**src/rtl/matrix_mac_sequencer_if.sv**
```systemverilog
// Result stream of the matrix MAC sequencer: one C element per valid/ready
// handshake, in row-major order, tagged with its row/column index.
//   master: res_valid, res_data, res_row, res_col out; res_ready in
//   slave : the mirror image, used by the result sink
interface matrix_mac_sequencer_if #(
  parameter int unsigned ACC_WIDTH = 18,
  parameter int unsigned IDX_WIDTH = 2
) ();
  logic                 res_valid;
  logic                 res_ready;
  logic [ACC_WIDTH-1:0] res_data;
  logic [IDX_WIDTH-1:0] res_row;
  logic [IDX_WIDTH-1:0] res_col;

  modport master (
    output res_valid, res_data, res_row, res_col,
    input  res_ready
  );

  modport slave (
    input  res_valid, res_data, res_row, res_col,
    output res_ready
  );
endinterface

```
**src/rtl/matrix_mac_sequencer.sv**
```systemverilog
// Sequencer for C = A x B on DIMxDIM matrices using a shared MAC unit.
// Ports:
//   clock, reset        rising-edge clock, async active-high reset
//   start, abort        request a multiply (IDLE only) / cancel to IDLE
//   busy, done          not-IDLE flag / pulse after the last result handshake
//   rd_en, a_addr,      operand memory reads (data returned one cycle later)
//   b_addr
//   mac_enable,         MAC strobes, rd_en delayed by one cycle;
//   mac_clear           clear marks the k=0 product of each element
//   mac_result          MAC accumulator, captured after the drain window
//   res                 result stream (valid/ready, data, row, col)
module matrix_mac_sequencer #(
  parameter int unsigned DATA_WIDTH = 8,
  parameter int unsigned DIM        = 4,
  parameter int unsigned ACC_WIDTH  = 2 * DATA_WIDTH + $clog2(DIM),
  parameter int unsigned ADDR_WIDTH = $clog2(DIM * DIM)
) (
  input  logic                  clock,
  input  logic                  reset,
  input  logic                  start,
  input  logic                  abort,
  output logic                  busy,
  output logic                  done,
  output logic                  rd_en,
  output logic [ADDR_WIDTH-1:0] a_addr,
  output logic [ADDR_WIDTH-1:0] b_addr,
  output logic                  mac_enable,
  output logic                  mac_clear,
  input  logic [ACC_WIDTH-1:0]  mac_result,
  matrix_mac_sequencer_if.master res
);

  localparam int unsigned IDX_WIDTH = $clog2(DIM);
  localparam logic [IDX_WIDTH-1:0] LAST_IDX = IDX_WIDTH'(DIM - 1);

  typedef enum logic [1:0] {IDLE, ISSUE, DRAIN, OUTPUT} state_t;

  state_t                state_q, state_d;
  logic [IDX_WIDTH-1:0]  i_q, i_d, j_q, j_d, k_q, k_d;
  logic                  d_q, d_d;
  logic                  busy_q, busy_d;
  logic                  done_q, done_d;
  logic                  rd_en_q, rd_en_d;
  logic                  mac_enable_q, mac_enable_d;
  logic                  mac_clear_q, mac_clear_d;
  logic                  res_valid_q, res_valid_d;
  logic [ACC_WIDTH-1:0]  res_data_q, res_data_d;

  // State and registered outputs
  always_ff @(posedge clock or posedge reset) begin
    if (reset) begin
      state_q      <= IDLE;
      i_q          <= '0;
      j_q          <= '0;
      k_q          <= '0;
      d_q          <= 1'b0;
      busy_q       <= 1'b0;
      done_q       <= 1'b0;
      rd_en_q      <= 1'b0;
      mac_enable_q <= 1'b0;
      mac_clear_q  <= 1'b0;
      res_valid_q  <= 1'b0;
      res_data_q   <= '0;
    end else begin
      state_q      <= state_d;
      i_q          <= i_d;
      j_q          <= j_d;
      k_q          <= k_d;
      d_q          <= d_d;
      busy_q       <= busy_d;
      done_q       <= done_d;
      rd_en_q      <= rd_en_d;
      mac_enable_q <= mac_enable_d;
      mac_clear_q  <= mac_clear_d;
      res_valid_q  <= res_valid_d;
      res_data_q   <= res_data_d;
    end
  end

  // Next-state, counter and output-register logic
  always_comb begin
    state_d      = state_q;
    i_d          = i_q;
    j_d          = j_q;
    k_d          = k_q;
    d_d          = d_q;
    done_d       = 1'b0;
    res_data_d   = res_data_q;
    // MAC strobes trail the read strobe by the memory latency
    mac_enable_d = rd_en_q;
    mac_clear_d  = rd_en_q && (k_q == '0);

    unique case (state_q)
      IDLE: begin
        if (start && !abort) begin
          state_d = ISSUE;
          i_d     = '0;
          j_d     = '0;
          k_d     = '0;
        end
      end
      ISSUE: begin
        k_d = k_q + IDX_WIDTH'(1);
        if (k_q == LAST_IDX) begin
          state_d = DRAIN;
          d_d     = 1'b0;
        end
      end
      DRAIN: begin
        // Second drain cycle: last accumulate is now visible on mac_result
        d_d = 1'b1;
        if (d_q) begin
          state_d    = OUTPUT;
          res_data_d = mac_result;
        end
      end
      OUTPUT: begin
        if (res.res_ready) begin
          j_d = j_q + IDX_WIDTH'(1);
          if (j_q == LAST_IDX) begin
            i_d = i_q + IDX_WIDTH'(1);
          end
          if ((i_q == LAST_IDX) && (j_q == LAST_IDX)) begin
            state_d = IDLE;
            done_d  = 1'b1;
          end else begin
            state_d = ISSUE;
            k_d     = '0;
          end
        end
      end
      default: state_d = IDLE;
    endcase

    // Abort overrides everything and flushes the in-flight MAC strobe
    if (abort) begin
      state_d      = IDLE;
      i_d          = '0;
      j_d          = '0;
      k_d          = '0;
      d_d          = 1'b0;
      done_d       = 1'b0;
      mac_enable_d = 1'b0;
      mac_clear_d  = 1'b0;
    end

    busy_d      = (state_d != IDLE);
    rd_en_d     = (state_d == ISSUE);
    res_valid_d = (state_d == OUTPUT);
  end

  // DIM is a power of two, so i*DIM+k is a plain concatenation
  assign a_addr     = ADDR_WIDTH'({i_q, k_q});
  assign b_addr     = ADDR_WIDTH'({k_q, j_q});
  assign busy       = busy_q;
  assign done       = done_q;
  assign rd_en      = rd_en_q;
  assign mac_enable = mac_enable_q;
  assign mac_clear  = mac_clear_q;

  assign res.res_valid = res_valid_q;
  assign res.res_data  = res_data_q;
  assign res.res_row   = i_q;
  assign res.res_col   = j_q;

endmodule

```
**src/flat_wrapper.sv**
```systemverilog
// flat-port wrapper written by rule: the top's interface ports become plain ports
module matrix_mac_sequencer_flat 
#(
  parameter int unsigned DATA_WIDTH = 8,
  parameter int unsigned DIM        = 4,
  parameter int unsigned ACC_WIDTH  = 2 * DATA_WIDTH + $clog2(DIM),
  parameter int unsigned ADDR_WIDTH = $clog2(DIM * DIM)
)
  (clock, reset, start, abort, busy, done, rd_en, a_addr, b_addr, mac_enable, mac_clear, mac_result, res_res_valid, res_res_data, res_res_row, res_res_col, res_res_ready);
  matrix_mac_sequencer_if #(.ACC_WIDTH(ACC_WIDTH)) res_i ();
  input  logic clock;
  input  logic reset;
  input  logic start;
  input  logic abort;
  output logic busy;
  output logic done;
  output logic rd_en;
  output logic [ADDR_WIDTH-1:0] a_addr;
  output logic [ADDR_WIDTH-1:0] b_addr;
  output logic mac_enable;
  output logic mac_clear;
  input  logic [ACC_WIDTH-1:0] mac_result;
  output wire logic [$bits(res_i.res_valid)-1:0] res_res_valid;
  output wire logic [$bits(res_i.res_data)-1:0] res_res_data;
  output wire logic [$bits(res_i.res_row)-1:0] res_res_row;
  output wire logic [$bits(res_i.res_col)-1:0] res_res_col;
  input wire logic [$bits(res_i.res_ready)-1:0] res_res_ready;
  assign res_res_valid = res_i.res_valid;
  assign res_res_data = res_i.res_data;
  assign res_res_row = res_i.res_row;
  assign res_res_col = res_i.res_col;
  assign res_i.res_ready = res_res_ready;
  matrix_mac_sequencer #(.DATA_WIDTH(DATA_WIDTH), .DIM(DIM), .ACC_WIDTH(ACC_WIDTH), .ADDR_WIDTH(ADDR_WIDTH)) u_core (.clock(clock), .reset(reset), .start(start), .abort(abort), .busy(busy), .done(done), .rd_en(rd_en), .a_addr(a_addr), .b_addr(b_addr), .mac_enable(mac_enable), .mac_clear(mac_clear), .mac_result(mac_result), .res(res_i));
endmodule
```
**config.mk**
```make
export PLATFORM = asap7
export DESIGN_NAME = matrix_mac_sequencer_flat
export DESIGN_NICKNAME = d
export VERILOG_FILES = /design/src/rtl/matrix_mac_sequencer_if.sv /design/src/rtl/matrix_mac_sequencer.sv /design/src/flat_wrapper.sv
export SDC_FILE = /design/constraint.sdc
export NUM_CORES = 1
export LEC_CHECK = 0
export BUFFER_PORTS_ARGS = -buffer_cell BUFx2_ASAP7_75t_R
export CAP_MARGIN = 20
export CORE_MARGIN = 1.2
export CORE_UTILIZATION = 30
export CORNER = TC
export DETAILED_ROUTE_END_ITERATION = 12
export PLACE_DENSITY = 0.59
export SLEW_MARGIN = 20
export SYNTH_ARGS = -nofsm -noshare
export SYNTH_HDL_FRONTEND = slang
export SYNTH_SLANG_ARGS = --single-unit
```
**constraint.sdc**
```tcl
# times in ps, capacitances in fF
create_clock -name clock -period 690 [get_ports clock]
set_input_delay 34.5 -clock clock [delete_from_list [all_inputs] [get_ports clock]]
set_output_delay 34.5 -clock clock [all_outputs]
set_load 0.5 [all_outputs]
```
== Word level (Yosys, flattened, before mapping) ==
Cells that the tools add are included.
Word-level totals
  bits in registers: 33
  logic and storage cells: 71
  output and inout bits: 36
  input bits: 23
Cells by class
  mux-type cells: 28
  add/subtract/negate cells: 3
  reduce and logical (&&, ||, !) cells: 15
  eq/ne operators: 13
Operators by type and width (number)
  2-bit 2-to-1 mux: 14
  2-bit == test (second input constant): 6
  1-bit 2-to-1 mux: 9
  3-bit by 2-bit != test with 1-bit output (second input constant): 3
  2-bit one-hot mux with 2 select lines: 2
  2-bit one-hot mux with 4 select lines: 1
  4-bit AND reduction: 2
  2-bit by 1-bit adder with 2-bit output (second input constant): 3
  3-bit != test (second input constant): 2
  2-bit one-hot mux with 3 select lines: 1
  3-bit nonzero test: 2
  2-bit by 1-bit == test with 1-bit output (second input constant): 2
  2-bit logical NOT: 2
  2-bit AND reduction: 2
  4-bit nonzero test: 1
  1-bit logical AND: 3
  3-bit AND reduction: 1
  1-bit one-hot mux with 2 select lines: 1
  2-bit nonzero test: 1
  1-bit logical NOT: 1

== Depth between registers and ports, before layout ==
  depth after elaboration: 7
  gate-level depth with buffers: 7
  gate-level depth less buffers: 5

== Worst setup path before layout ==
No wires, ideal clock.
  kind: reg-to-reg
  from: reg u_core.state_q[1]
  to: reg u_core.i_q[1], in the netlist u_core.res.res_row[1]
  period minus slack after synthesis: 239.5 ps
  library setup time: 28.3 ps
  cell stages (with the launch flop): 6
  arrival time: 211.2 ps
  path buffers: 1
  path slack: 450.5 ps
  required time: 661.7 ps
  path through: DFFASRHQNx1 -> BUFx6f -> OR3x2 -> OR2x2 -> OR5x1 -> OAI21x1
On the way
  longest elaborated chain between the ends: 3
  elaborated cells on any way between the ends: 9
  classes of those cells: 4 x eq/ne; 2 x mux; 3 x reduce/logical
RTL lines
  from (decl): RTL line matrix_mac_sequencer.sv:38  | state_t state_q, state_d;
  from (signal assigned): RTL line matrix_mac_sequencer.sv:65  | state_q <= state_d;
  2-bit == test or 2-bit logical NOT (tied branches): RTL line matrix_mac_sequencer.sv:93  | unique case (state_q)
  3-bit by 2-bit != test with 1-bit output (no line), or another cell as far along
  4-bit AND reduction (no line) or 2-bit 2-to-1 mux (tied branches)
  to (signal assigned): RTL line matrix_mac_sequencer.sv:66  | i_q <= i_d;
  to (decl): RTL line matrix_mac_sequencer.sv:39  | logic [IDX_WIDTH-1:0] i_q, i_d, j_q, j_d, k_q, k_d;
Several ways; a longest one is shown, not always the timed one.
A chain may end at the register's enable or synchronous reset.

== Worst setup path in the final report ==
  from: reg u_core.state_q[0]
  to: reg u_core.res_data_q[14], in the netlist u_core.res.res_data[14]
On the way
  longest elaborated chain between the ends: 2
RTL lines
  2-bit == test: RTL line matrix_mac_sequencer.sv:93
  2-bit AND reduction (no line)
  to (signal assigned): RTL line matrix_mac_sequencer.sv:76  | res_data_q <= res_data_d;
  to (decl): RTL line matrix_mac_sequencer.sv:47  | logic [ACC_WIDTH-1:0] res_data_q, res_data_d;
No other way between the ends.

==> report_table.html <==
<table>
<tr><th>Metric</th><th>Value</th></tr>
<tr><th colspan="2">STA</th></tr>
<tr><td>Worst Slack Setup Final</td><td>around 420 ps</td></tr>
<tr><td>Worst Max-Slew Pin Slew</td><td>approximately 150 ps</td></tr>
<tr><td>Share of the clock period used by the worst path</td><td>0.396</td></tr>
<tr><td>Setup violation total in the final timing report</td><td>0</td></tr>
<tr><td>Highest achievable clock rate</td><td>3.66 GHz</td></tr>
<tr><td>Final Hold Viols</td><td>0</td></tr>
<tr><td>Maximum clock skew at final layout</td><td>between 5 and 6 ps</td></tr>
<tr><td>Summed negative setup slack over all endpoints</td><td>0 ps</td></tr>
<tr><td>Number of slew-limit violations in the final report</td><td>0</td></tr>
<tr><td>Setup repair after global routing missed its margin</td><td>no</td></tr>
<tr><td>Tmin final</td><td>between 200 and 300 ps</td></tr>
<tr><td>Rel. slew slack</td><td>0.546</td></tr>
<tr><th colspan="2">Clocking</th></tr>
<tr><td>Library cell used as clock root buffer</td><td>BUFx2</td></tr>
<tr><td>CTS clock-pin slew for the worst setup and hold paths</td><td>31 ps</td></tr>
<tr><td>Total number of clock tree sinks</td><td>33</td></tr>
<tr><td>Clock buffers created by TritonCTS</td><td>5</td></tr>
<tr><td>Clock network latency to the later pin of the worst-skew pair</td><td>51 ps</td></tr>
<tr><td>Count of H-tree levels built during CTS</td><td>2</td></tr>
<tr><td>Buffer depth of the longest clock path</td><td>2</td></tr>
<tr><td>Post_cts resized</td><td>0</td></tr>
<tr><td>CTS tree</td><td>done</td></tr>
<tr><th colspan="2">Final layout</th></tr>
<tr><td>Total Nets Final</td><td>between 200 and 300</td></tr>
<tr><td>Area overhead of the layout relative to synthesis</td><td>34.7%</td></tr>
<tr><td>Final core occ</td><td>0.422</td></tr>
<tr><td>Share of layout cells above drive strength 1</td><td>0.442</td></tr>
<tr><td>Multi-input combinational cell area</td><td>8.34 um^2</td></tr>
<tr><td>Number of inserted filler cells in the final layout</td><td>426</td></tr>
<tr><td>Register cell area after layout</td><td>12.5 um^2</td></tr>
<tr><td>Final Cell Area</td><td>approximately 32 um^2</td></tr>
<tr><td>Inserted Diodes</td><td>0</td></tr>
<tr><th colspan="2">Hold path</th></tr>
<tr><td>Class of the most critical hold timing path</td><td>in -&gt; async</td></tr>
<tr><th colspan="2">Die</th></tr>
<tr><td>Number of placed I/O pins</td><td>59</td></tr>
<tr><td>Width of the die</td><td>11.3 um</td></tr>
<tr><td>Row count</td><td>32</td></tr>
<tr><td>Overall die area</td><td>128 um^2</td></tr>
<tr><td>Placeable core area</td><td>76.5 um^2</td></tr>
<tr><td>Initial Util</td><td>0.313</td></tr>
<tr><td>Die Height</td><td>approximately 11 um</td></tr>
<tr><th colspan="2">Power</th></tr>
<tr><td>Leakage power figure</td><td>between 20 and 25 nW</td></tr>
<tr><td>Worst vdd rail ir drop</td><td>roughly 0.65 mV</td></tr>
<tr><td>Power per standard cell area</td><td>3310 nW/um^2</td></tr>
<tr><th colspan="2">Logic synthesis</th></tr>
<tr><td>Share of the synthesized area in the top cell type</td><td>0.522</td></tr>
<tr><td>Top cell types by occurrence after synthesis</td><td>INVx1, DFFASRHQNx1, OA21x2</td></tr>
<tr><td>Cell type with the highest aggregate area in the netlist</td><td>DFFASRHQNx1</td></tr>
<tr><td>Sequential share of the synthesized area</td><td>0.522</td></tr>
<tr><td>Largest cells by area after synthesis</td><td>DFFASRHQNx1, OA21x2, NAND2x1</td></tr>
<tr><td>Number of instances in the synthesized netlist</td><td>170</td></tr>
<tr><td>Count leader, synth</td><td>INVx1</td></tr>
<tr><td>Dominant register cell in the synthesized netlist</td><td>DFFASRHQNx1</td></tr>
<tr><td>Seq cells post-synth</td><td>33</td></tr>
<tr><td>Average size of a mapped cell</td><td>0.141 um^2</td></tr>
<tr><td>Mapped Area</td><td>24.0 um^2</td></tr>
<tr><td>Post-synthesis cell type count</td><td>27</td></tr>
<tr><td>Async S/R FF share, synth</td><td>1.00</td></tr>
<tr><td>Number of warnings reported in the yosys synthesis log</td><td>1</td></tr>
<tr><th colspan="2">GRT</th></tr>
<tr><td>First-pass GRT wire length</td><td>around 730 um</td></tr>
<tr><td>Remaining global-route overflow</td><td>0</td></tr>
<tr><td>Largest net degree at the start of global routing</td><td>37</td></tr>
<tr><td>Overall track demand over capacity in global routing</td><td>0.0448</td></tr>
<tr><td>Vias in the first global route</td><td>1,684</td></tr>
<tr><th colspan="2">Critical path</th></tr>
<tr><td>Crit Path Class</td><td>reg -&gt; reg</td></tr>
<tr><td>Worst Path Required</td><td>slightly above 700 ps</td></tr>
<tr><td>Critical path capture point type</td><td>flip-flop</td></tr>
<tr><td>Largest fanout on the critical path</td><td>36</td></tr>
<tr><td>Critical Path AT</td><td>roughly 310 ps</td></tr>
<tr><td>Launching element type of the critical path</td><td>flip-flop</td></tr>
<tr><th colspan="2">Status</th></tr>
<tr><td>Status</td><td>finished clean</td></tr>
<tr><th colspan="2">Routing</th></tr>
<tr><td>DR WL/cell</td><td>approximately 1.4 um</td></tr>
<tr><td>Via count</td><td>1,747</td></tr>
<tr><td>Remaining design rule violation count</td><td>0</td></tr>
<tr><td>First-pass detailed-route iteration total</td><td>2</td></tr>
<tr><td>Number of nets still failing antenna checks after routing</td><td>0</td></tr>
<tr><td>Via density</td><td>5.17</td></tr>
<tr><td>Violation count after the first detailed-route iteration</td><td>56</td></tr>
<tr><td>Sum of routed wire length over all layers</td><td>459 um</td></tr>
<tr><th colspan="2">Place</th></tr>
<tr><td>Post-place instance area</td><td>30.2 um^2</td></tr>
<tr><td>Last weighted congestion value of the routability-driven placer</td><td>0.507</td></tr>
<tr><td>Worst slack at placement</td><td>427 ps</td></tr>
<tr><td>Port Buf Inserts</td><td>58</td></tr>
<tr><td>Post-DP HPWL</td><td>348 um</td></tr>
<tr><th colspan="2">Flow run</th></tr>
<tr><td>Count of max-cap constraint violations</td><td>0</td></tr>
</table>
-- what timing repair did --
item	CTS	global route
setup buffers	0	0
endpoints found under the hold margin	12	7
hold buffers	12	7
-- worst paths after layout --
check,start,end,slack (ps),cells past startpoint
setup / recovery,u_core.state_q[0],u_core.res.res_data[14],416,5
hold / removal,reset,u_core.done,13,2
setup reg to reg,u_core.state_q[0],u_core.res.res_data[14],416,5
hold reg to reg,u_core.rd_en,u_core.mac_enable,62,1
max in group asynchronous,reset,u_core.res.res_data[8],585,3
min in group clock,mac_result[9],u_core.res.res_data[9],18,3
-- cell families (layout without fill, tap and decap cells) --
family / Yosys count / count (layout) / synth area share
buf+inv: 52 / 124 / 0.128
xor+xnor: 1 / 1 / 0.00670
other cells: 1 / 33 / 0.00183
flops: 33 / 33 / 0.522
simple gates: 46 / 46 / 0.173
compound gates: 37 / 37 / 0.169
-- cell type report --
class / instances / area share
inverter: 37 / 0.0506
tap: 64 / 0.0578
sequential: 33 / 0.388
timing repair buffer: 79 / 0.179
tie: 33 / 0.0447
multi-input combinational: 84 / 0.258
clock buffer: 7 / 0.0190
clock inverter: 1 / 0.00226
-- cell usage in the layout, fill, tap and decap left out, types with 2 or more instances in the layout --
cell type / Yosys / routed
TIEHIx1: 1 / 33
DFFASRHQNx1: 33 / 33
BUFx3: 5 / 2
OR4x1: 2 / 2
AND2x2: 4 / 4
OAI21x1: 6 / 6
OA21x2: 22 / 22
NOR2x1: 7 / 7
OR3x1: 6 / 6
OR2x2: 2 / 2
BUFx2: 6 / 83
AO21x1: 5 / 5
AND3x1: 2 / 2
INVx1: 36 / 36
NAND2x1: 19 / 19
-- sequential cells by signal, summed over array words and instances, names as in the netlist, 2 cells and up --
name / cells
u_core.state_q: 2
u_core.res.res_data: 18
u_core.k_q: 2
u_core.res.res_row: 2
u_core.res.res_col: 2
-- metal layers --
metal / GRT usage / wire (um)
M2: 0.0987 / 186
M3: 0.0766 / 191
M4: 0.0262 / 53
M5: 0.0212 / 28
M6: 0 / 0
M7: 0 / 0
-- metrics by stage --
stage / total power, W / hold slack (ps) / instances
floorplan: 0.0000666 / 31.7 / 202
global placement: 0.0000737 / 61.8 / 311
detailed placement: 0.0000738 / 62.0 / 311
CTS: 0.000108 / 0.0287 / 331
global route: 0.000112 / 11.6 / 338
finish: 0.000107 / 13.4 / 338
-- critical path, stage by stage (launching register included) --
cell,delay [ps]
DFFASRHQNx1,89
INVx2,26
OR3x1,33
BUFx3,48
NAND2x1,25
OA21x2,25
-- power breakdown --
part           internal (W)  leakage, nW  switching (W)
Combinational     0.0000157         16.1      0.0000110
Sequential        0.0000424         5.02     0.00000506
Clock             0.0000142        0.725      0.0000185
Total             0.0000722         21.9      0.0000346
Power figures use the tool's default switching activity.
